[src/rtl/regfile_arbiter_pkg.sv]
// Shared project definitions for the register-file arbiter: data/address widths,
// FSM encoding and lock-counter width.
package regfile_arbiter_pkg;
  localparam int DATA_WIDTH      = 8;
  localparam int DATA_ADDR_WIDTH = 4;
  // Wide enough for any MAX_LOCK up to 255.
  localparam int LOCK_CNT_W      = 8;

  typedef enum logic {
    IDLE   = 1'b0,
    LOCKED = 1'b1
  } arb_state_e;
endpackage

[src/rtl/regfile_arbiter_rr_picker.sv]
// Combinational round-robin selector: first set request at or above ptr, with
// wrap-around; returns a one-hot grant and the winning index.
module rr_picker #(
  parameter int N_REQ = 2,
  parameter int IDX_W = 1
) (
  input  logic [N_REQ-1:0] req,
  input  logic [IDX_W-1:0] ptr,
  output logic [N_REQ-1:0] gnt,
  output logic [IDX_W-1:0] idx,
  output logic             any
);
  always_comb begin
    gnt = '0;
    idx = '0;
    any = 1'b0;
    for (int k = 0; k < N_REQ; k++) begin
      if (!any && req[(int'(ptr) + k) % N_REQ]) begin
        any = 1'b1;
        gnt[(int'(ptr) + k) % N_REQ] = 1'b1;
        idx = IDX_W'((int'(ptr) + k) % N_REQ);
      end
    end
  end
endmodule

[src/rtl/regfile_arbiter.sv]
// Arbitrates N_REQ requesters onto one external register-file port, with
// round-robin fairness and bounded lock ownership; reads return one cycle later.
module regfile_arbiter
  import regfile_arbiter_pkg::*;
#(
  parameter int N_REQ    = 2,
  parameter int MAX_LOCK = 8
) (
  input  logic                             clk,
  input  logic                             rst_n,
  input  logic [N_REQ-1:0]                 i_req,
  input  logic [N_REQ-1:0]                 i_lock,
  input  logic [N_REQ-1:0]                 i_we,
  input  logic [N_REQ*DATA_ADDR_WIDTH-1:0] i_addr,
  input  logic [N_REQ*DATA_WIDTH-1:0]      i_wdata,
  output logic [N_REQ-1:0]                 o_gnt,
  output logic [N_REQ-1:0]                 o_rvalid,
  output logic [DATA_WIDTH-1:0]            o_rdata,
  output logic [DATA_ADDR_WIDTH-1:0]       o_rf_addr,
  output logic [DATA_WIDTH-1:0]            o_rf_wdata,
  output logic                             o_rf_we,
  input  logic [DATA_WIDTH-1:0]            i_rf_rdata
);
  localparam int IDX_W = (N_REQ > 1) ? $clog2(N_REQ) : 1;

  arb_state_e             state, state_nxt;
  logic [IDX_W-1:0]       owner, owner_nxt, rr_ptr, rr_nxt;
  logic [LOCK_CNT_W-1:0]  cnt, cnt_nxt;
  logic [N_REQ-1:0]       pick_gnt, gnt;
  logic [IDX_W-1:0]       pick_idx, gidx;
  logic                   pick_any, gvld, rd_gnt;

  rr_picker #(.N_REQ(N_REQ), .IDX_W(IDX_W)) u_pick (
    .req (i_req),
    .ptr (rr_ptr),
    .gnt (pick_gnt),
    .idx (pick_idx),
    .any (pick_any)
  );

  always_comb begin
    state_nxt = state;
    owner_nxt = owner;
    rr_nxt    = rr_ptr;
    cnt_nxt   = cnt;
    gnt       = '0;
    gidx      = owner;
    gvld      = 1'b0;
    case (state)
      IDLE: begin
        if (pick_any) begin
          gnt    = pick_gnt;
          gidx   = pick_idx;
          gvld   = 1'b1;
          rr_nxt = IDX_W'((int'(pick_idx) + 1) % N_REQ);
          if (i_lock[pick_idx]) begin
            state_nxt = LOCKED;
            owner_nxt = pick_idx;
            cnt_nxt   = LOCK_CNT_W'(1);
          end
        end
      end
      LOCKED: begin
        // A would-be grant at the cap releases instead, so the owner gets exactly MAX_LOCK ops.
        if (!i_lock[owner] || (i_req[owner] && cnt == LOCK_CNT_W'(MAX_LOCK))) begin
          state_nxt = IDLE;
          rr_nxt    = IDX_W'((int'(owner) + 1) % N_REQ);
          cnt_nxt   = '0;
        end else if (i_req[owner]) begin
          gnt[owner] = 1'b1;
          gvld       = 1'b1;
          cnt_nxt    = cnt + LOCK_CNT_W'(1);
        end
      end
      default: state_nxt = IDLE;
    endcase
    if (!rst_n) begin
      gnt  = '0;
      gvld = 1'b0;
    end
  end

  assign rd_gnt     = gvld && !i_we[gidx];
  assign o_gnt      = gnt;
  assign o_rf_we    = gvld && i_we[gidx];
  assign o_rf_addr  = gvld ? i_addr[gidx*DATA_ADDR_WIDTH +: DATA_ADDR_WIDTH] : '0;
  assign o_rf_wdata = gvld ? i_wdata[gidx*DATA_WIDTH +: DATA_WIDTH] : '0;

  always_ff @(posedge clk) begin
    if (!rst_n) begin
      state    <= IDLE;
      owner    <= '0;
      rr_ptr   <= '0;
      cnt      <= '0;
      o_rvalid <= '0;
      o_rdata  <= '0;
    end else begin
      state    <= state_nxt;
      owner    <= owner_nxt;
      rr_ptr   <= rr_nxt;
      cnt      <= cnt_nxt;
      o_rvalid <= rd_gnt ? gnt : '0;
      if (rd_gnt) o_rdata <= i_rf_rdata;
    end
  end
endmodule
[config.mk]
export PLATFORM = asap7
export DESIGN_NAME = regfile_arbiter
export DESIGN_NICKNAME = d
export VERILOG_FILES = /design/src/rtl/regfile_arbiter_pkg.sv /design/src/rtl/regfile_arbiter_rr_picker.sv /design/src/rtl/regfile_arbiter.sv
export SDC_FILE = /design/constraint.sdc
export NUM_CORES = 1
export LEC_CHECK = 0
export BUFFER_PORTS_ARGS = -buffer_cell BUFx2_ASAP7_75t_R
export CAP_MARGIN = 40
export CELL_PAD_IN_SITES_DETAIL_PLACEMENT = 1
export CELL_PAD_IN_SITES_GLOBAL_PLACEMENT = 2
export CORE_UTILIZATION = 33
export CORNER = BC
export CTS_CLUSTER_DIAMETER = 20
export DETAILED_ROUTE_END_ITERATION = 8
export PLACE_DENSITY = 0.95
export SLEW_MARGIN = 25
export SYNTH_ARGS = -nofsm -noshare
export SYNTH_HDL_FRONTEND = slang
export SYNTH_SLANG_ARGS = --single-unit
export TNS_END_PERCENT = 5
[constraint.sdc]
# times in ps, capacitances in fF
create_clock -name clk -period 410 [get_ports clk]
set_clock_uncertainty 10 [all_clocks]
set_input_delay 82 -clock clk [delete_from_list [all_inputs] [get_ports clk]]
set_output_delay 82 -clock clk [all_outputs]
set_load 3 [all_outputs]
==> out/metrics.csv <==
stage;metric;value;unit
run_status;status;finished clean;
final_layout;Fillers;493;
clock_tree;H-tree levels;1;
synth;top cells by area, synth;DFFHQNx1 (26%), AOI221x1 (8.7%), AND2x2 (7.8%), AO21x1 (7.8%), AND3x1 (7.5%);
synth;Yosys top cell by area;DFFHQNx1;
power_and_ir_drop;VDD IR max;1314;uV
clock_tree;post-CTS setup repair buffer count;0;
synth;Netlist Area Pre-Place;23.43;sq um
worst_setup_path;Startpoint Class;flop;
final_layout;share of cells above drive strength 1;45.42;%
clock_tree;PostCTS Resize Cnt;0;
synth;synthesized net count;231;
clock_tree;CTS Buffer Depth;2;
detailed_routing;M4 WL;38;um
detailed_routing;Remaining DRCs;0;
power_and_ir_drop;Power Density;7325;nW/um^2
synth;register bit total from synthesis;21;
synth;Synth Instances;191;
synth;register area share after synthesis;26.14;%
floorplan;Die Span X;10.43;um
power_and_ir_drop;Int Power;0.1376;mW
timing;Slew headroom;72.11;%
final_layout;Inserted Diodes;0;
floorplan;Rows;30;
timing;setup TNS;0;ps
place;GPL Wtd Cong;0.5329;
power_and_ir_drop;Power, Total;0.2168;mW
timing;# setup viols final;0;
floorplan;num ports;65;
global_route;GR Util All Layers;6.579;%
global_route;GR Overflow Total;0;
synth;ys async rst share;0;%
worst_setup_path;crit end category;output port;
clock_tree;# hold bufs at CTS;0;
timing;worst slew pin tran;89.24;ps
clock_tree;root buffer cell;BUFx2;
timing;Slew Limit Fails;0;
detailed_routing;WL per Instance;1.884;um
clock_tree;CTS Sinks;21;
detailed_routing;drt first pass iters;4;
floorplan;Die ar.;108.7;sq um
final_layout;final net count;292;
power_and_ir_drop;sw frac;36.53;%
power_and_ir_drop;Comb pwr share;41.3;%
power_and_ir_drop;net load switching power;0.07919;mW
global_route;number of global-route vias before repair;1951;
detailed_routing;drt total wl;586;um
synth;post-synth cell types;30;
worst_setup_path;Critical Path RT;318;ps
global_route;pin count of the biggest net entering global routing;26;
synth;synth cell count leaders;INVx1 (23), AND2x2 (21), AO21x1 (21), DFFHQNx1 (21), AND3x1 (20);
floorplan;core area;67.80;sq um
place;# port buffers;64;
global_route;first-pass GRT wire length;935;um
synth;area share of the largest cell type after synthesis;26.14;%
power_and_ir_drop;Leakage;16.28;nW
detailed_routing;routed vias/inst;6.402;
worst_setup_path;crit-path max FO;14;
detailed_routing;via count;1991;
synth;Avg Inst Size Synth;0.1227;sq um
floorplan;chip height;10.43;um
synth;Main synth FF type;DFFHQNx1;
clock_tree;CTS tree;done;
power_and_ir_drop;sequential power share;41.1;%
timing;Hold Fails Final Rpt;0;
synth;Syn. warnings;1;
timing;Final Cycle Share;84.88;%
final_layout;area grow syn2layout;26.32;%
clock_tree;Worst-Skew Late Latency;37;ps
detailed_routing;Routed M2 length;242;um
run;Max-cap violations;0;
clock_tree;clock slew at reported path FFs;29;ps
floorplan;Starting Density;34.56;%
worst_setup_path;crit path DAT;256;ps
detailed_routing;Final ANT Viol Nets;0;
worst_hold_path;Hold Path Class;reg2reg;
detailed_routing;drt first-iter violations;39;
timing;Max Clock Freq;2.874;GHz
clock_tree;CTS buffer count;3;
timing;min Tclk post-route;348.0;ps
worst_setup_path;Crit Path Class;reg2out;
power_and_ir_drop;power share of the clock group;17.6;%
place;HPWL Detailed;469.4;um
detailed_routing;M3 Wirelength;268;um
synth;most frequent cell after synthesis;INVx1;
timing;RSZ-0062 raised after global routing;false;
area by class of cell:
cell class	instances	area (sq um)	area share, %
clock buffer	4	0.2916	0.9852
inverter	24	1.064	3.596
multi-input combinational	135	15.44	52.17
sequential	21	6.124	20.69
tap	60	1.750	5.911
timing repair buffer	67	4.928	16.65
worst max-delay path, stage by stage (launching register included):
cell and delay, ps:
DFFHQNx1 57, AND4x1 27, AND5x2 35, NOR3x1 16, AO21x1 42, AND3x1 21
BUFx2 17
sequential cells by signal (all words and copies together), names as in the netlist:
register	count
cnt	8
o_rvalid	2
state	1
o_rdata	8
owner	1
rr_ptr	1
stage by stage:
step / instance area [sq um] / worst slack, ps / util (%) / instances / hold slack [ps]
floorplan: 23.43 / 101.6 / - / 191 / 30.68
global placement: 29.31 / 80.70 / 43.23 / 307 / 32.18
detailed placement: 29.31 / 77.94 / 43.23 / 307 / 32.20
CTS: 29.60 / 61.44 / 43.66 / 311 / 33.65
global route: 29.60 / 53.20 / 43.66 / 311 / 35.15
finish: 29.60 / 61.99 / 43.66 / 311 / 33.33
worst paths after layout:
path | startpoint | end | slack [ps] | cells past startpoint
setup reg to reg | state | o_rdata[4] | 143 | 6
hold / removal | o_rdata[3] | o_rdata[3] | 33 | 1
setup / recovery | cnt[0] | o_rf_wdata[0] | 62 | 6
hold reg to reg | o_rdata[3] | o_rdata[3] | 33 | 1
placed cells by master (no fill, tap or decap):
master    netlist  final
BUFx2          11     68
INVx1          23     23
AND2x2         21     21
AO21x1         21     21
DFFHQNx1       21     21
AND3x1         20     20
NOR2x1         15     15
AOI221x1       10     10
AOI21x1         5      5
OA211x2         4      4
OR4x1           4      4
AO31x2          4      4
NAND2x1         3      3
AOI211x1        3      3
AO211x2         3      3
OR3x1           3      3
BUFx3           0      3
AND4x1          2      2
OA21x2          2      2
AO32x1          2      2
OR2x2           2      2
OA31x2          2      2
OAI21x1         2      2
INVx2           1      1
AND5x2          1      1
NOR3x1          1      1
AO21x2          1      1
AND5x1          1      1
AO33x2          1      1
OR5x1           1      1
OR3x2           1      1
cells by family (layout without fill, tap and decap cells):
kind of cell / Yosys count / in the layout / synth area share [%]
AO/OA/AOI/OAI: 60 / 60 / 36.03
buffers and inverters: 35 / 95 / 7.965
flip-flops: 21 / 21 / 26.14
AND/OR/NAND/NOR: 75 / 75 / 29.87
power by group through the flow:
stage	clock [mW]	sequential (mW)	combinational, mW
2_1_floorplan	0	0.0904	0.0685
3_3_place_gp	0	0.0920	0.0892
3_5_place_dp	0	0.0921	0.0900
4_1_cts	0.0386	0.0891	0.0902
5_1_grt	0.0408	0.0894	0.0935
6_report	0.0381	0.0891	0.0896
per-layer routing:
metal	GRT usage [%]	share of wire, %
M2	14.85	41
M3	12.33	46
M4	2.033	6.5
M5	2.959	6.1
M6	0	0
M7	0	0
(Power assumes the default switching activity.)
